$ cat config.mk
export PLATFORM = asap7
export DESIGN_NAME = writeback_stage
export DESIGN_NICKNAME = d
export VERILOG_FILES = /design/src/rtl/mips_pkg.sv /design/src/rtl/load_formatter.sv /design/src/rtl/writeback_stage.sv
export SDC_FILE = /design/constraint.sdc
export NUM_CORES = 1
export LEC_CHECK = 0
export BUFFER_PORTS_ARGS = -buffer_cell BUFx3_ASAP7_75t_R
export CELL_PAD_IN_SITES_DETAIL_PLACEMENT = 1
export CELL_PAD_IN_SITES_GLOBAL_PLACEMENT = 2
export CORE_ASPECT_RATIO = 0.5
export CORE_MARGIN = 1
export CORE_UTILIZATION = 33
export CORNER = BC
export DETAILED_ROUTE_END_ITERATION = 10
export PLACE_DENSITY = 0.81
export SETUP_SLACK_MARGIN = 50.0
export SLEW_MARGIN = 10
export SYNTH_ARGS = -nofsm -noshare
export SYNTH_HDL_FRONTEND = slang
export SYNTH_SLANG_ARGS = --single-unit
$ cat constraint.sdc
# times in ps, capacitances in fF
create_clock -name Clk -period 310 [get_ports Clk]
set_input_delay 31 -clock Clk [delete_from_list [all_inputs] [get_ports Clk]]
set_output_delay 31 -clock Clk [all_outputs]
set_load 2 [all_outputs]
$ cat src/rtl/mips_pkg.sv
// Shared MIPS datapath encodings: write-back source select, load size, fixed register numbers.
// Pure definitions; no logic.
package mips_pkg;

    localparam logic [1:0] WB_ALU  = 2'b00;
    localparam logic [1:0] WB_MEM  = 2'b01;
    localparam logic [1:0] WB_LINK = 2'b10;

    localparam logic [1:0] LD_WORD = 2'b00;
    localparam logic [1:0] LD_HALF = 2'b01;
    localparam logic [1:0] LD_BYTE = 2'b10;

    localparam logic [4:0] REG_ZERO = 5'd0;
    localparam logic [4:0] REG_RA   = 5'd31;

endpackage

$ cat src/rtl/load_formatter.sv
// Little-endian sub-word load extraction with sign/zero extension and alignment check.
// Purely combinational; no state and no flow control.
module load_formatter
    import mips_pkg::*;
(
    input  logic [31:0] rd_word_i,
    input  logic [1:0]  offset_i,
    input  logic [1:0]  size_i,
    input  logic        unsigned_i,
    output logic [31:0] data_o,
    output logic        misaligned_o
);

    logic [7:0]  byte_sel;
    logic [15:0] half_sel;

    always_comb begin
        byte_sel = rd_word_i[7:0];
        case (offset_i)
            2'd1:    byte_sel = rd_word_i[15:8];
            2'd2:    byte_sel = rd_word_i[23:16];
            2'd3:    byte_sel = rd_word_i[31:24];
            default: byte_sel = rd_word_i[7:0];
        endcase
        half_sel = offset_i[1] ? rd_word_i[31:16] : rd_word_i[15:0];
    end

    // Reserved size encoding falls through to word behaviour.
    always_comb begin
        data_o       = rd_word_i;
        misaligned_o = (offset_i != 2'd0);
        case (size_i)
            LD_BYTE: begin
                data_o       = {{24{~unsigned_i & byte_sel[7]}}, byte_sel};
                misaligned_o = 1'b0;
            end
            LD_HALF: begin
                data_o       = {{16{~unsigned_i & half_sel[15]}}, half_sel};
                misaligned_o = offset_i[0];
            end
            default: begin
                data_o       = rd_word_i;
                misaligned_o = (offset_i != 2'd0);
            end
        endcase
    end

endmodule

$ cat src/rtl/writeback_stage.sv
// MEM/WB pipeline register and write-back formatter; 1-cycle registered latency.
// Flush inserts a bubble, Stall holds every output; sticky AlignErr and a wrapping retire counter.
module writeback_stage
    import mips_pkg::*;
#(
    parameter int unsigned LINK_REG = 31,
    parameter int unsigned CNT_W    = 32
) (
    input  logic             Clk,
    input  logic             Rst_n,
    input  logic             Stall,
    input  logic             Flush,
    input  logic             MemValid,
    input  logic [31:0]      ALUResult,
    input  logic [31:0]      MemReadData,
    input  logic [31:0]      PCPlus4,
    input  logic [4:0]       WAddrIn,
    input  logic             RegWriteIn,
    input  logic [1:0]       MemToReg,
    input  logic [1:0]       LoadSize,
    input  logic             LoadUnsigned,
    output logic [31:0]      WData,
    output logic [4:0]       WAddr,
    output logic             RegWrite,
    output logic             WbValid,
    output logic             AlignErr,
    output logic [CNT_W-1:0] Retired
);

    localparam logic [4:0]       LINK_ADDR = 5'(LINK_REG);
    localparam logic [CNT_W-1:0] CNT_ONE   = {{(CNT_W-1){1'b0}}, 1'b1};

    logic [31:0]      fmt_data;
    logic             fmt_mis;
    logic             mis;
    logic [31:0]      wdata_d, wdata_q;
    logic [4:0]       waddr_d, waddr_q;
    logic             we_d, we_q;
    logic             vld_q;
    logic             align_q;
    logic [CNT_W-1:0] ret_q;

    load_formatter u_fmt (
        .rd_word_i   (MemReadData),
        .offset_i    (ALUResult[1:0]),
        .size_i      (LoadSize),
        .unsigned_i  (LoadUnsigned),
        .data_o      (fmt_data),
        .misaligned_o(fmt_mis)
    );

    // Alignment only matters for actual loads; the reserved select behaves as ALU.
    always_comb begin
        mis     = (MemToReg == WB_MEM) & fmt_mis;
        wdata_d = ALUResult;
        waddr_d = WAddrIn;
        case (MemToReg)
            WB_MEM:  wdata_d = fmt_data;
            WB_LINK: begin
                wdata_d = PCPlus4 + 32'd4;
                waddr_d = LINK_ADDR;
            end
            default: wdata_d = ALUResult;
        endcase
        we_d = MemValid & RegWriteIn & ~mis & (waddr_d != REG_ZERO);
    end

    always_ff @(posedge Clk or negedge Rst_n) begin
        if (!Rst_n) begin
            wdata_q <= '0;
            waddr_q <= '0;
            we_q    <= 1'b0;
            vld_q   <= 1'b0;
            align_q <= 1'b0;
            ret_q   <= '0;
        end else if (Flush) begin
            we_q  <= 1'b0;
            vld_q <= 1'b0;
        end else if (!Stall) begin
            wdata_q <= wdata_d;
            waddr_q <= waddr_d;
            we_q    <= we_d;
            vld_q   <= MemValid;
            align_q <= align_q | (MemValid & mis);
            if (MemValid) begin
                ret_q <= ret_q + CNT_ONE;
            end
        end
    end

    assign WData    = wdata_q;
    assign WAddr    = waddr_q;
    assign RegWrite = we_q;
    assign WbValid  = vld_q;
    assign AlignErr = align_q;
    assign Retired  = ret_q;

endmodule

$ cat asap7_excerpts/config.mk
# Some lines of asap7/config.mk
# The design's config.mk overrides what is set with ?=.
export DONT_USE_CELLS          = *x1p*_ASAP7* *xp*_ASAP7*
export DONT_USE_CELLS          += SDF* ICG*
export IO_PLACER_H             ?= M4
export IO_PLACER_V             ?= M5
export PLACE_DENSITY ?= 0.60
export MIN_ROUTING_LAYER       ?= M2
export MIN_CLK_ROUTING_LAYER   ?= M4
export MAX_ROUTING_LAYER       ?= M7
$ cat asap7_excerpts/tech.lef
# Some lines of asap7/lef/asap7_tech_1x_201209.lef
LAYER M1
  TYPE ROUTING ;
  DIRECTION VERTICAL ;
  PITCH 0.036 ;
  WIDTH 0.018 ;
END M1
LAYER M2
  TYPE ROUTING ;
  DIRECTION HORIZONTAL ;
  WIDTH 0.018 ;
  PITCH 0.045 0.036 ;
END M2
LAYER M3
  TYPE ROUTING ;
  DIRECTION VERTICAL ;
  PITCH 0.036 ;
  WIDTH 0.018 ;
END M3
LAYER M4
  TYPE ROUTING ;
  DIRECTION HORIZONTAL ;
  PITCH 0.048 ;
  WIDTH 0.024 ;
END M4
LAYER M5
  TYPE ROUTING ;
  DIRECTION VERTICAL ;
  PITCH 0.048 ;
  WIDTH 0.024 ;
END M5
LAYER M6
  TYPE ROUTING ;
  DIRECTION HORIZONTAL ;
  PITCH 0.064 ;
  WIDTH 0.032 ;
END M6
LAYER M7
  TYPE ROUTING ;
  DIRECTION VERTICAL ;
  PITCH 0.064 ;
  WIDTH 0.032 ;
  TYPE ROUTING ;
  DIRECTION VERTICAL ;
END M7
# Some lines of asap7/lef/asap7sc7p5t_28_R_1x_220121a.lef
SITE asap7sc7p5t
  CLASS CORE ;
  SIZE 0.054 BY 0.270 ;
END asap7sc7p5t
$ cat asap7_excerpts/setRC.tcl
# Some lines of asap7/setRC.tcl
# kohm/um and fF/um, for estimates until the routed wires are extracted.
set_layer_rc -layer M2 -resistance 4.62311E-02 -capacitance 1.84542E-01
set_layer_rc -layer M3 -resistance 3.63251E-02 -capacitance 1.53955E-01
set_layer_rc -layer M4 -resistance 2.03083E-02 -capacitance 1.89434E-01
set_layer_rc -layer M5 -resistance 1.93005E-02 -capacitance 1.71593E-01
set_layer_rc -layer M6 -resistance 1.18619E-02 -capacitance 1.76146E-01
set_layer_rc -layer M7 -resistance 1.25311E-02 -capacitance 1.47030E-01
set_wire_rc -signal -resistance 3.23151E-02 -capacitance 1.73323E-01
set_wire_rc -clock -resistance 5.13971E-02 -capacitance 1.44549E-01
$ cat asap7_excerpts/cells.lib
/* An excerpt, not the whole library; the values are those that the flow read. Cells: for some kinds
   of gate, the type with the most total area after synthesis (run 1). It also covers part of the
   worst setup path after layout (run 1). Delay tables are given for some arcs of that path. Further
   tables are examples, with their first few index points only. All files have the units and
   conditions of the first. Other cells, attributes and tables are omitted. */
/* asap7/lib/NLDM/asap7sc7p5t_AO_RVT_FF_nldm_211120.lib.gz */
library (asap7sc7p5t_AO_RVT_FF_nldm_211120) {
  delay_model : table_lookup;
  capacitive_load_unit (1,ff);
  leakage_power_unit : "1pW";
  time_unit : "1ps";
  voltage_unit : "1V";
  input_threshold_pct_fall : 50;
  input_threshold_pct_rise : 50;
  nom_temperature : 0;
  nom_voltage : 0.77;
  output_threshold_pct_fall : 50;
  output_threshold_pct_rise : 50;
  slew_lower_threshold_pct_fall : 10;
  slew_lower_threshold_pct_rise : 10;
  slew_upper_threshold_pct_fall : 90;
  slew_upper_threshold_pct_rise : 90;
  operating_conditions (PVT_0P77V_0C) {
    process : 1;
    temperature : 0;
    voltage : 0.77;
  }
  power_lut_template (power_template_7x7_x1) {
    variable_1 : input_transition_time;
    variable_2 : total_output_net_capacitance;
  }
  cell (AO221x1_ASAP7_75t_R) {
    area : 0.1458;
    leakage_power () {
      value : 77.6341;
    }
    pin (Y) {
      direction : output;
      function : "(A1 * A2) + (B1 * B2) + (C)";
      internal_power () {
        related_pin : "C";
        when : "(!A1 * !A2 * !B1 * !B2)";
        rise_power (power_template_7x7_x1) {
          index_1 ("5, 10, 20");
          index_2 ("0.72, 1.44, 2.88");
          values ( \
            "0.123873, 0.128835, 0.134348", \
            "0.120239, 0.124969, 0.129307", \
            "0.116455, 0.118567, 0.123091" \
          );
        }
      }
    }
    pin (A1) {
      direction : input;
      capacitance : 0.524398;
      rise_capacitance : 0.51688;
      fall_capacitance : 0.524398;
    }
    pin (A2) {
      direction : input;
      capacitance : 0.490212;
      rise_capacitance : 0.487368;
      fall_capacitance : 0.490212;
    }
    pin (B1) {
      direction : input;
      capacitance : 0.570435;
      rise_capacitance : 0.570421;
      fall_capacitance : 0.570435;
    }
    pin (B2) {
      direction : input;
      capacitance : 0.537586;
      rise_capacitance : 0.537586;
      fall_capacitance : 0.532511;
    }
    pin (C) {
      direction : input;
      capacitance : 0.534412;
      rise_capacitance : 0.526688;
      fall_capacitance : 0.534412;
    }
  }
}
/* asap7/lib/NLDM/asap7sc7p5t_INVBUF_RVT_FF_nldm_220122.lib.gz */
library (asap7sc7p5t_INVBUF_RVT_FF_nldm_211120) {
  cell (INVx1_ASAP7_75t_R) {
    area : 0.04374;
    leakage_power () {
      value : 32.6162;
    }
    pin (Y) {
      direction : output;
      function : "!A";
    }
    pin (A) {
      direction : input;
      capacitance : 0.683716;
      rise_capacitance : 0.683678;
      fall_capacitance : 0.683716;
    }
  }
}
/* asap7/lib/NLDM/asap7sc7p5t_OA_RVT_FF_nldm_211120.lib.gz */
library (asap7sc7p5t_OA_RVT_FF_nldm_211120) {
  cell (OA21x2_ASAP7_75t_R) {
    area : 0.10206;
    leakage_power () {
      value : 118.393;
    }
    pin (Y) {
      direction : output;
      function : "(A1 * B) + (A2 * B)";
    }
    pin (A1) {
      direction : input;
      capacitance : 0.618357;
      rise_capacitance : 0.61012;
      fall_capacitance : 0.618357;
    }
    pin (A2) {
      direction : input;
      capacitance : 0.64849;
      rise_capacitance : 0.64849;
      fall_capacitance : 0.648421;
    }
    pin (B) {
      direction : input;
      capacitance : 0.636321;
      rise_capacitance : 0.636321;
      fall_capacitance : 0.629252;
    }
  }
}
/* asap7/lib/NLDM/asap7sc7p5t_SIMPLE_RVT_FF_nldm_211120.lib.gz */
library (asap7sc7p5t_SIMPLE_RVT_FF_nldm_250407) {
  lu_table_template (delay_template_7x7) {
    variable_1 : input_net_transition;
    variable_2 : total_output_net_capacitance;
  }
  cell (NOR2x1_ASAP7_75t_R) {
    area : 0.08748;
    pin (Y) {
      direction : output;
      function : "(!A * !B)";
      timing () {
        related_pin : "B";
        timing_sense : negative_unate;
        timing_type : combinational;
        cell_rise (delay_template_7x7) {
          index_1 ("5, 10, 20, 40, 80, 160, 320");
          index_2 ("0.72, 1.44, 2.88, 5.76, 11.52, 23.04, 46.08");
          values ( \
            "5.97304, 7.93538, 11.7201, 19.1487, 33.8854, 63.3077, 122.093", \
            "7.35075, 9.4301, 13.2457, 20.7021, 35.4657, 64.9064, 123.721", \
            "9.11875, 11.9025, 16.3684, 23.8618, 38.6546, 68.128, 126.977", \
            "11.4874, 15.1058, 20.9371, 30.0901, 45.1159, 74.5354, 133.43", \
            "14.5919, 19.3293, 27.0275, 39.0425, 57.5385, 87.6138, 146.398", \
            "18.7822, 24.9336, 34.8863, 50.7146, 75.1764, 112.421, 172.605", \
            "24.3169, 32.3296, 45.2711, 65.9873, 98.0907, 147.468, 222.148" \
          );
        }
      }
    }
    pin (A) {
      direction : input;
      capacitance : 1.08944;
      rise_capacitance : 1.05275;
      fall_capacitance : 1.08944;
    }
    pin (B) {
      direction : input;
      capacitance : 1.10419;
      rise_capacitance : 1.10419;
      fall_capacitance : 1.10223;
    }
  }
  cell (OR3x1_ASAP7_75t_R) {
    area : 0.08748;
    pin (Y) {
      direction : output;
      function : "(A) + (B) + (C)";
      timing () {
        related_pin : "C";
        timing_sense : positive_unate;
        timing_type : combinational;
        cell_fall (delay_template_7x7) {
          index_1 ("5, 10, 20, 40, 80, 160, 320");
          index_2 ("0.72, 1.44, 2.88, 5.76, 11.52, 23.04, 46.08");
          values ( \
            "19.7481, 22.3152, 26.5745, 33.9556, 47.627, 74.3527, 127.546", \
            "20.6325, 23.1986, 27.4568, 34.8433, 48.5186, 75.2448, 128.466", \
            "22.3352, 24.8895, 29.1497, 36.5426, 50.231, 76.9363, 130.167", \
            "24.8863, 27.5249, 31.9081, 39.4055, 53.1461, 79.8719, 133.097", \
            "28.8688, 31.6153, 36.1276, 43.787, 57.6517, 84.5071, 137.781", \
            "35.5537, 38.5003, 43.2339, 51.0964, 65.1403, 92.0723, 145.468", \
            "46.9844, 50.262, 55.4162, 63.687, 78.1133, 105.19, 158.615" \
          );
        }
      }
    }
    pin (A) {
      direction : input;
      capacitance : 0.653695;
      rise_capacitance : 0.653695;
      fall_capacitance : 0.652467;
    }
    pin (B) {
      direction : input;
      capacitance : 0.613187;
      rise_capacitance : 0.60146;
      fall_capacitance : 0.613187;
    }
    pin (C) {
      direction : input;
      capacitance : 0.646268;
      rise_capacitance : 0.633163;
      fall_capacitance : 0.646268;
    }
  }
  cell (XNOR2x2_ASAP7_75t_R) {
    area : 0.16038;
    cell_leakage_power : 154.365;
    leakage_power () {
      value : 154.365;
    }
    pin (Y) {
      direction : output;
      function : "(A * B) + (!A * !B)";
    }
    pin (A) {
      direction : input;
      capacitance : 1.08224;
      rise_capacitance : 1.07583;
      fall_capacitance : 1.08224;
    }
    pin (B) {
      direction : input;
      capacitance : 1.01434;
      rise_capacitance : 1.01434;
      fall_capacitance : 0.918217;
    }
  }
}
/* asap7/lib/NLDM/asap7sc7p5t_SEQ_RVT_FF_nldm_220123.lib */
library (asap7sc7p5t_SEQ_RVT_FF_nldm_220123) {
  lu_table_template (delay_template_7x7) {
    variable_1 : input_net_transition;
    variable_2 : total_output_net_capacitance;
  }
  power_lut_template (passive_power_template_7x1) {
    variable_1 : input_transition_time;
  }
  cell (DFFASRHQNx1_ASAP7_75t_R) {
    area : 0.37908;
    leakage_power () {
      value : 190.671;
    }
    pin (QN) {
      direction : output;
      function : "IQN";
      timing () {
        related_pin : "CLK";
        timing_sense : non_unate;
        timing_type : rising_edge;
        cell_fall (delay_template_7x7) {
          index_1 ("5, 10, 20, 40, 80, 160, 320");
          index_2 ("0.72, 1.44, 2.88, 5.76, 11.52, 23.04, 46.08");
          values ( \
            "36.5224, 40.4407, 46.7566, 56.3899, 71.9257, 99.6584, 153.253", \
            "38.0546, 41.9779, 48.2945, 57.9249, 73.4601, 101.169, 154.744", \
            "40.8568, 44.7739, 51.0991, 60.73, 76.2625, 103.966, 157.508", \
            "45.0069, 48.9207, 55.2367, 64.8754, 80.4174, 108.155, 161.747", \
            "50.5199, 54.4289, 60.7485, 70.3828, 85.9414, 113.695, 167.257", \
            "57.7569, 61.6462, 67.9493, 77.5765, 93.1119, 120.851, 174.49", \
            "66.8251, 70.6945, 76.9778, 86.5942, 102.135, 129.85, 183.41" \
          );
        }
      }
    }
    pin (CLK) {
      direction : input;
      capacitance : 0.503152;
      rise_capacitance : 0.503152;
      fall_capacitance : 0.502958;
      internal_power () {
        when : "(!D * !RESETN * !SETN * !QN)";
        rise_power (passive_power_template_7x1) {
          index_1 ("5, 10");
          values ( \
            "0.3345, 0.32966" \
          );
        }
      }
    }
    pin (D) {
      direction : input;
      capacitance : 0.623429;
      rise_capacitance : 0.623429;
      fall_capacitance : 0.620511;
    }
    pin (RESETN) {
      direction : input;
      capacitance : 0.802909;
      rise_capacitance : 0.802909;
      fall_capacitance : 0.800303;
    }
    pin (SETN) {
      direction : input;
      capacitance : 1.16446;
      rise_capacitance : 1.16211;
      fall_capacitance : 1.16446;
    }
    ff (IQN,IQNN) {
      clear : "!SETN";
      clocked_on : "CLK";
      next_state : "!D";
      preset : "!RESETN";
    }
  }
}
; ---- Word-level counts from Yosys, hierarchy flattened
; Index checks and enable logic that the tools add are counted.
[word_totals]
register_bits = 72
out_inout_bits = 72
[classes]
reduce_logical = 4
n_addsub = 2
mux = 10
bitwise = 12
n_eq_ne = 8
[op_table]
columns = operator, n
row1 = case mux 32 bit (2 select lines), 2
row2 = "adder 32 x 1 -> 32 bit, second input constant", 1
row3 = "adder 32 x 3 -> 32 bit, second input constant", 1
row4 = case mux 8 bit (3 select lines), 1
row5 = 2-to-1 mux 16 bit, 1
row6 = "== test 2 bit, second input constant", 4
row7 = AND 1 bit, 7
row8 = "== test 2 x 1 -> 1 bit, second input constant", 3
row9 = 2-to-1 mux 5 bit, 1
row10 = nonzero test 5 bit, 1
row11 = 2-to-1 mux 1 bit, 4
row12 = NOT 1 bit, 4
row13 = AND reduction 3 bit, 1
row14 = "!= test 2 x 1 -> 1 bit, second input constant", 1
row15 = case mux 1 bit (2 select lines), 1
row16 = AND reduction 2 bit, 1
row17 = nonzero test 2 bit, 1
row18 = OR 1 bit, 1

; ---- Longest topological paths before layout
; Gate-level depths: netlist (run 1).
[depth]
word_depth = 8
ltp_mapped = 8
depth_no_buf = 6

; ---- Modules after synthesis
; From an unflattened synthesis (run 1), not the netlist that was laid out.
[hier_totals]
cells_unflattened = 684
area_unflattened_um2 = 88.442
[by_module_without_submodules]
columns = module, cells_each, n_inst, area_each_um2, seq_area_each_um2
row1 = writeback_stage, 553, 1, 74.198, 27.294
row2 = load_formatter, 131, 1, 14.245, 0.000

; ---- Worst setup path after synthesis (run 1)
; OpenSTA, ideal clock, no wires.
[synth_path]
kind = flip-flop to flip-flop
from = reg ret_q[16] (netlist: Retired[16])
to = reg ret_q[31] (netlist: Retired[31])
n_path_buf = 0
synth_period_minus_slack_ps = 242.3
path_stages_with_launch = 7
setup_slack_ps = 67.7
setup_time_ps = 14.7
arrival_time_ps = 227.7
required_ps = 295.3
path_cell_list = DFFASRHQNx1 OR4x2 OR5x1 OR5x1 OR3x1 NOR2x1 XNOR2x2
[synth_via]
elab_chain_len = 1
[synth_rtl]
columns = element, line
row1 = start: declaration, writeback_stage.sv:41  ; logic [CNT_W-1:0] ret_q;
row2 = start signal: assignment, writeback_stage.sv:86  ; ret_q <= ret_q + CNT_ONE;
row3 = adder 32 x 1 -> 32 bit, writeback_stage.sv:86
; Every way passes these cells.
; A chain may end at the register's enable or synchronous reset.

; ---- Worst setup path in the final report (run 1)
[layout_path]
from = reg ret_q[15] (netlist: Retired[15])
to = reg ret_q[31] (netlist: Retired[31])
; Same word-level chain as after synthesis.

; ---- The excerpt's cells in the synthesized netlist (run 1)
[synth_cell_usage]
columns = cell, n, area_um2
row1 = DFFASRHQNx1, 72, 27.294
row2 = AO221x1, 49, 7.144
row3 = XNOR2x2, 28, 4.491
row4 = INVx1, 83, 3.630
row5 = OA21x2, 29, 2.960
row6 = OR3x1, 13, 1.137
row7 = NOR2x1, 10, 0.875
row8 = types not in the excerpt (27), 266, 27.906
row9 = all cells, 550, 75.437

; ---- Slew, load and delay along the final worst setup path (run 1)
; With extracted wires. A load is pins plus wire; the timer also models wire resistance, so a delay can differ from the table's value at that load.
[layout_launch]
kind = flip-flop to flip-flop
launch_clock_arrival_ps = 41.1
[layout_arcs]
columns = cell, pins, edges, input_wire_delay_ps, input_slew_ps, load_cap_fF, arc_delay_ps
row1 = DFFASRHQNx1, CLK to QN, rise to fall, 0.0, 12.2, 3.62, 51.3
row2 = OR4x2, A to Y, fall to fall, 0.2, 31.3, 4.05, 40.0
row3 = OR5x1, E to Y, fall to fall, 0.5, 19.8, 2.22, 39.6
row4 = OR5x1, E to Y, fall to fall, 0.3, 20.2, 4.20, 45.9
row5 = OR3x1, C to Y, fall to fall, 0.3, 30.5, 2.81, 30.3
row6 = NOR2x1, B to Y, fall to rise, 0.2, 19.4, 1.08, 10.4
row7 = XNOR2x2, B to Y, rise to rise, 0.1, 13.1, 0.71, 21.4
[layout_capture]
arrival_time_ps = 281.4
required_ps = 337.0
setup_slack_ps = 55.6

==> summary.json, run 1 <==
{
  "power_and_ir_drop": {
    "pwr-share-comb_pct": 37.2,
    "switchingPower_uw": 347.5,
    "peakVddDrop_mv": 4.342,
    "clockPowerShare_pct": 26.3,
    "power.share.sequential_pct": 36.5,
    "design_internal_power_uw": 704.9,
    "post-layout-total-power_uw": 1052,
    "swShare_pct": 33.02,
    "total_leakage_power_uw": 0.05378,
    "pwr_density_cell_mw_per_mm2": 10830
  },
  "critical_path": {
    "crit_path_frequent_cell": "OR5x1_ASAP7_75t_R",
    "critical_path.slowest_cell": "DFFASRHQNx1_ASAP7_75t_R",
    "cp_cell_sequence": "OR4x2, OR5x1, OR5x1, OR3x1, NOR2x1, XNOR2x2",
    "cp_class": "flop to flop",
    "endpoint": "Retired[31]",
    "worstPathBufferInverterCount": 0,
    "worst-endpoint-arrival_ps": 281,
    "crit_required_ps": 337,
    "reg2regPathDepth": 6,
    "worstSetupStartpoint": "Retired[15]",
    "worst_path_dominant_cell_family": "simple AND/OR/NAND/NOR gates",
    "critical_path.max_stage_delay_ps": 51,
    "timing.critical_path.from_type": "flop",
    "crit-reg2reg-launch": "Retired[15]",
    "endpoint_of_the_worst_register_to_register_path": "Retired[31]",
    "ff2ff_setup_slack_ps": 56,
    "critPathCaptureType": "flop",
    "critical_path_depth": 6,
    "worst_path_fanout_max": 5
  },
  "logic_synthesis": {
    "syn_inst": 550,
    "synthTopCellsByArea": "DFFASRHQNx1_ASAP7_75t_R (36%), AO221x1_ASAP7_75t_R (9.5%), XNOR2x2_ASAP7_75t_R (6.0%)",
    "post_synth.cell_area_avg_um2": 0.1372,
    "ys_seq_area_share_pct": 36.18,
    "distinct_cells_synth": 34,
    "postSynthRegisterBits": 72,
    "yosys_warnings": 1,
    "syn_area_um2": 75.44,
    "synthDominantAreaCellType": "DFFASRHQNx1_ASAP7_75t_R",
    "share_of_yosys_cell_area_claimed_by_the_top_area_cell_type_pct": 36.18
  },
  "timing": {
    "hold_ws_ps": -2.812,
    "setup_repair_after_global_routing_missed_its_margin": "false",
    "setup-tns-final_ps": 0,
    "worst_clock_skew_ps": 2.419,
    "max-slew-margin-rel_pct": 23.33,
    "report.final.hold_viol_count": 1,
    "setup_ws_ps": 55.62,
    "slew_viol_final": 0,
    "max_clock_freq_mhz": 3931,
    "max_slew.worst_pin.slew_ps": 245.3,
    "crit_path_time_final_ps": 254.4,
    "finalCritPeriodShare_pct": 82.06,
    "timing.final.setup_violations": 0
  },
  "cells_and_area": {
    "drive_above_1_share_pct": 43.27,
    "layout.nets": 904,
    "instances_no_fill": 873,
    "synthToLayoutAreaGrowth_pct": 28.82,
    "antenna_cells": 0,
    "post-route-util_pct": 43.27
  },
  "clocking": {
    "cts_tree": "done",
    "cts.repair_timing.setup_buffer_count": 0,
    "max-clock-path-buffers": 2,
    "ctsHoldBuffers": 0,
    "cts_buffers": 9,
    "cts_h_tree_depth": 3,
    "cts_sinks": 72,
    "cts-root-buf": "BUFx8_ASAP7_75t_R",
    "cts_resized": 0,
    "cts.reportedPaths.clkPinSlew_ps": 12,
    "insertion_delay_ps": 41
  },
  "floorplanning": {
    "area_enclosed_by_the_die_boundary_um2": 296.7,
    "die_width_um": 23.38,
    "dieHeight_um": 12.69,
    "starting_density_pct": 33.59,
    "fp.coreArea_um2": 224.6,
    "io_count": 184,
    "floorplan.rows": 39
  },
  "grt": {
    "grt_first_pass_wirelength_mm": 3.498,
    "grt_start_max_net_pins": 73,
    "globalRouteOverflowTotal": 0,
    "via_count_of_the_first_global_routing_pass": 6212,
    "grt_usage_pct": 9.416
  },
  "job": {
    "timing.max_cap.violations": 0
  },
  "routing": {
    "drt_first_iter_violations": 281,
    "vias_after_detailed_routing": 6628,
    "totalWireLength_mm": 2.319,
    "ant_nets": 0,
    "vias_per_cell": 7.592,
    "drt-pass1-iter-count": 4,
    "wl_per_cell_um": 2.656,
    "drt_drc_violations_left": 0
  },
  "placed_design": {
    "numPortBuffers": 183,
    "place.detailed.hpwl_mm": 1.829,
    "place.detailed.instances": 858,
    "place.gp.congestion": 0.5533,
    "detailedPlace.worstSlack_ps": 57.30
  },
  "status": {
    "failed_checks": "hold timing",
    "status": "finished, violations left"
  },
  "hold_path": {
    "hp-class": "input port to asynchronous set/reset pin"
  }
}
==> per-stage QoR <==
stage / cell area, um^2 / hold slack, ps
final: 97.18 / -2.812
after global routing: 97.18 / 0.7207
after CTS: 97.09 / 0.7388
after detailed placement: 95.12 / 39.23
after global placement: 95.12 / 38.52
after floorplan: 78.54 / 14.10
==> worst min path at each step <==
stage	startpoint	endpoint	slack [ps]	cells past startpoint
after floorplan	Rst_n	AlignErr	14	0
after global placement	WData[16]	WData[16]	39	1
after detailed placement	WData[16]	WData[16]	39	1
after CTS	WAddrIn[1]	WAddr[1]	0.7	2
after global routing	Rst_n	WData[10]	0.7	1
final	Rst_n	WData[10]	-3	1
==> metal layers <==
layer / up-vias / routed length, um / track usage, %
M2: 3617 / 886 / 21.41
M3: 468 / 1051 / 17.38
M5: 0 / 164 / 4.352
M7: - / 0 / 0
M4: 156 / 216 / 3.290
M1: 2387 / - / -
M6: 0 / 0 / 0
==> cell type report <==
class                      count  area, um^2
tie                           72       3.149
clock buffer                  11       1.720
timing repair buffer         187       16.36
tap                           78       2.274
fill                        1442       127.4
sequential                    72       27.29
clock inverter                 3      0.2479
inverter                      83       3.630
multi-input combinational    367       42.50
==> synthesized netlist by cell type <==
cell                     instances
INVx1_ASAP7_75t_R               83
DFFASRHQNx1_ASAP7_75t_R         72
AO221x1_ASAP7_75t_R             49
AO21x1_ASAP7_75t_R              45
AND2x2_ASAP7_75t_R              31
AND3x1_ASAP7_75t_R              30
OA21x2_ASAP7_75t_R              29
XNOR2x2_ASAP7_75t_R             28
BUFx2_ASAP7_75t_R               27
XOR2x2_ASAP7_75t_R              24
NAND2x1_ASAP7_75t_R             16
OA22x2_ASAP7_75t_R              16
AND4x1_ASAP7_75t_R              13
OR3x1_ASAP7_75t_R               13
OR4x1_ASAP7_75t_R               12
NOR2x1_ASAP7_75t_R              10
AND5x1_ASAP7_75t_R               7
OAI21x1_ASAP7_75t_R              6
OR5x1_ASAP7_75t_R                6
AO22x1_ASAP7_75t_R               4
AO32x1_ASAP7_75t_R               4
AOI21x1_ASAP7_75t_R              4
OR2x2_ASAP7_75t_R                4
OR4x2_ASAP7_75t_R                4
XNOR2x1_ASAP7_75t_R              3
OR2x4_ASAP7_75t_R                2
AND5x2_ASAP7_75t_R               1
AO222x2_ASAP7_75t_R              1
AOI211x1_ASAP7_75t_R             1
AOI22x1_ASAP7_75t_R              1
OA31x2_ASAP7_75t_R               1
OR3x2_ASAP7_75t_R                1
OR3x4_ASAP7_75t_R                1
TIEHIx1_ASAP7_75t_R              1
==> cells in the final DEF (no fill, tap or decap) <==
master / instances
AND2x2_ASAP7_75t_R: 31
OA31x2_ASAP7_75t_R: 1
AO32x1_ASAP7_75t_R: 4
NAND2x1_ASAP7_75t_R: 16
TIEHIx1_ASAP7_75t_R: 72
OR4x2_ASAP7_75t_R: 4
INVx3_ASAP7_75t_R: 2
OR4x1_ASAP7_75t_R: 12
BUFx8_ASAP7_75t_R: 9
OR2x4_ASAP7_75t_R: 2
AO22x1_ASAP7_75t_R: 4
INVx5_ASAP7_75t_R: 1
OA22x2_ASAP7_75t_R: 16
INVx1_ASAP7_75t_R: 83
OAI21x1_ASAP7_75t_R: 6
AND5x2_ASAP7_75t_R: 1
AOI22x1_ASAP7_75t_R: 1
DFFASRHQNx1_ASAP7_75t_R: 72
AOI21x1_ASAP7_75t_R: 4
OA21x2_ASAP7_75t_R: 29
OR3x4_ASAP7_75t_R: 1
XNOR2x2_ASAP7_75t_R: 28
OR2x2_ASAP7_75t_R: 4
OR5x1_ASAP7_75t_R: 6
XNOR2x1_ASAP7_75t_R: 3
AND5x1_ASAP7_75t_R: 7
AND3x1_ASAP7_75t_R: 30
BUFx2_ASAP7_75t_R: 2
AO221x1_ASAP7_75t_R: 49
AO21x1_ASAP7_75t_R: 45
AOI211x1_ASAP7_75t_R: 1
XOR2x2_ASAP7_75t_R: 24
NOR2x1_ASAP7_75t_R: 10
OR3x1_ASAP7_75t_R: 13
AND4x1_ASAP7_75t_R: 13
AO222x2_ASAP7_75t_R: 1
OR3x2_ASAP7_75t_R: 1
BUFx3_ASAP7_75t_R: 187
==> state kept, by name (all words and copies together) (netlist names) <==
register,cells
AlignErr,1
RegWrite,1
Retired,32
WAddr,5
WData,32
WbValid,1
==> cell families after synthesis <==
kind of cell	count (synthesis)	synth area share, %
AO/OA/AOI/OAI	161	25.51
AND/OR/NAND/NOR	151	19.08
buffers and inverters	110	7.422
flip-flops	72	36.18
XOR/XNOR	55	11.75
other	1	0.05798
==> power groups by stage <==
stage	Combinational, uW	Sequential (uW)	Clock, uW
floorplan	232	385	0
global placement	393	389	0
detailed placement	394	390	0
CTS	396	384	282
global route	412	387	294
finish	392	384	277
No activity file was read; power rests on OpenSTA's default activity.
==> run 2, diff against run 1 <==
clock period = 240 ps   (was 310 ps; I/O delays follow)
==> run 2 against run 1 <==
The run now ends clean; flip-flop and latch count unchanged; clock skew decreased by 0.077 ps; final area grew 4.3%; largest cell class unchanged; global-route usage shrank 0.16 points; highest routed layer unchanged; non-clock buffer count is 33 higher.
==> summary.json, run 2 (synthesized netlist as in run 1, its figures left out) <==
{
  "critical_path": {
    "critical_path.max_stage_delay_ps": 45,
    "reg2regPathDepth": 6,
    "cp_class": "flop to flop",
    "ff2ff_setup_slack_ps": 10,
    "critical_path.slowest_cell": "DFFASRHQNx1_ASAP7_75t_R",
    "endpoint_of_the_worst_register_to_register_path": "Retired[28]",
    "worst-endpoint-arrival_ps": 257,
    "crit_required_ps": 267,
    "crit_path_frequent_cell": "OR4x1_ASAP7_75t_R",
    "cp_cell_sequence": "OR4x1, OR3x2, OR4x1, OR2x4, OR5x1, XNOR2x2",
    "worst_path_fanout_max": 3,
    "worstSetupStartpoint": "Retired[1]",
    "endpoint": "Retired[28]",
    "crit-reg2reg-launch": "Retired[1]",
    "timing.critical_path.from_type": "flop",
    "critPathCaptureType": "flop"
  },
  "routing": {
    "wl_m4_um": 202,
    "dr_wl_m3_mm": 1.119,
    "drt_drc_violations_left": 0,
    "route.layer.m2.wl_um": 887,
    "drt_first_iter_violations": 235,
    "wl_per_cell_um": 2.564,
    "vias_after_detailed_routing": 6758,
    "vias_per_cell": 7.443,
    "totalWireLength_mm": 2.328,
    "ant_nets": 0,
    "drt-pass1-iter-count": 5
  },
  "timing": {
    "crit_path_time_final_ps": 230.2,
    "setup_repair_after_global_routing_missed_its_margin": "true",
    "setup-tns-final_ps": 0,
    "report.final.hold_viol_count": 0,
    "max_slew.worst_pin.slew_ps": 176.2,
    "finalCritPeriodShare_pct": 95.91,
    "max_clock_freq_mhz": 4344,
    "slew_viol_final": 0,
    "timing.final.setup_violations": 0,
    "max-slew-margin-rel_pct": 44.95,
    "worst_clock_skew_ps": 2.342
  },
  "clocking": {
    "max-clock-path-buffers": 2,
    "cts_buffers": 9,
    "cts_h_tree_depth": 3,
    "insertion_delay_ps": 41,
    "cts-root-buf": "BUFx8_ASAP7_75t_R",
    "cts_tree": "done",
    "cts_sinks": 72,
    "cts.reportedPaths.clkPinSlew_ps": 12
  },
  "floorplanning": {
    "area_enclosed_by_the_die_boundary_um2": 296.7,
    "floorplan.rows": 39,
    "dieHeight_um": 12.69,
    "die_width_um": 23.38,
    "io_count": 184,
    "fp.coreArea_um2": 224.6,
    "starting_density_pct": 33.59
  },
  "cells_and_area": {
    "final_cell_mix": "BUFx3_ASAP7_75t_R (212), INVx1_ASAP7_75t_R (82), DFFASRHQNx1_ASAP7_75t_R (72), TIEHIx1_ASAP7_75t_R (72), AO221x1_ASAP7_75t_R (49)",
    "drive_above_1_share_pct": 46.39,
    "synthToLayoutAreaGrowth_pct": 34.40,
    "antenna_cells": 0,
    "design_area_um2": 101.4,
    "layout.nets": 937,
    "mostFrequentLayoutCell": "BUFx3_ASAP7_75t_R"
  },
  "grt": {
    "grt_first_pass_wirelength_mm": 3.436,
    "grt_start_max_net_pins": 73,
    "globalRouteOverflowTotal": 0,
    "via_count_of_the_first_global_routing_pass": 6257,
    "grt_usage_pct": 9.261
  },
  "placed_design": {
    "dpl_cell_area_um2": 97.34,
    "numPortBuffers": 183,
    "place.gp.congestion": 0.5657,
    "place.detailed.hpwl_mm": 1.862
  },
  "power_and_ir_drop": {
    "total_leakage_power_uw": 0.05871,
    "pwr_density_cell_mw_per_mm2": 14450,
    "peakVddDrop_mv": 6.461
  },
  "job": {
    "timing.max_cap.violations": 0
  },
  "hold_path": {
    "min_delay_path_depth": 3,
    "hp-class": "input port to flop"
  },
  "status": {
    "status": "completed"
  }
}
[run 2: changes by cell type in the layout (fill, tap and decap cells not counted), moves of 2 or more]
cell,previous run,this run
NOR2x1_ASAP7_75t_R,10,8
NOR2x2_ASAP7_75t_R,0,2
AND5x1_ASAP7_75t_R,7,5
BUFx6f_ASAP7_75t_R,0,3
AND5x2_ASAP7_75t_R,1,3
BUFx12_ASAP7_75t_R,0,2
BUFx2_ASAP7_75t_R,2,5
BUFx3_ASAP7_75t_R,187,212
BUFx8_ASAP7_75t_R,9,11
[run 2: per-layer routing]
layer	GRT usage, %	up-vias	share of wire (%)
M4	2.748	145	8.7
M3	18.22	452	48
M7	0	-	0
M5	3.099	0	5.1
M2	21.22	3707	38
M6	0	0	0
M1	-	2454	-
[run 2: cell type report]
class | instances | area [um^2]
Sequential cell | 72 | 27.29
Clock inverter | 3 | 0.2479
Timing Repair Buffer | 220 | 19.35
Multi-Input combinational cell | 367 | 43.04
Tie cell | 72 | 3.149
Fill cell | 1480 | 123.2
Clock buffer | 13 | 2.391
Inverter | 83 | 3.645
Tap cell | 78 | 2.274
[run 2: through the flow]
step	total power, uW	worst slack (ps)	utilization (%)	hold slack, ps	instances
2_1_floorplan	797.8	5.491	-	7.097	621
5_1_grt	1509	4.832	45.14	0.4116	908
3_3_place_gp	1023	12.03	43.34	37.49	877
4_1_cts	1472	10.15	45.00	0.3503	905
6_report	1465	9.812	45.14	1.813	908
3_5_place_dp	1025	8.792	43.34	38.33	877
[run 2: worst min-delay path by stage]
stage | start | to | slack, ps
after floorplan | Rst_n | AlignErr | 7
after global placement | AlignErr | AlignErr | 37
after detailed placement | AlignErr | AlignErr | 38
after CTS | ALUResult[16] | WData[16] | 0.4
after global routing | Stall | RegWrite | 0.4
final | ALUResult[16] | WData[16] | 2
[run 2: repair_timing]
action,CTS,global route
endpoints found under the hold margin,5,0
setup buffers,7,3
hold buffers,5,0
pin swaps,22,8
resized for setup,2,2
setup endpoints to repair,24,24
[run 2: power breakdown]
part	internal, uW	switching, uW	leakage (uW)
combinational	282	246	0.0479
clock	269	178	0.00231
sequential	452	37.8	0.00846
total	1000	462	0.0587
[run 2: worst max-delay path: cells and delay by family, from the launching register on]
kind | cells | cell delay, ps
XOR/XNOR | 1 | 21
flip-flops | 1 | 45
AND/OR/NAND/NOR | 5 | 149
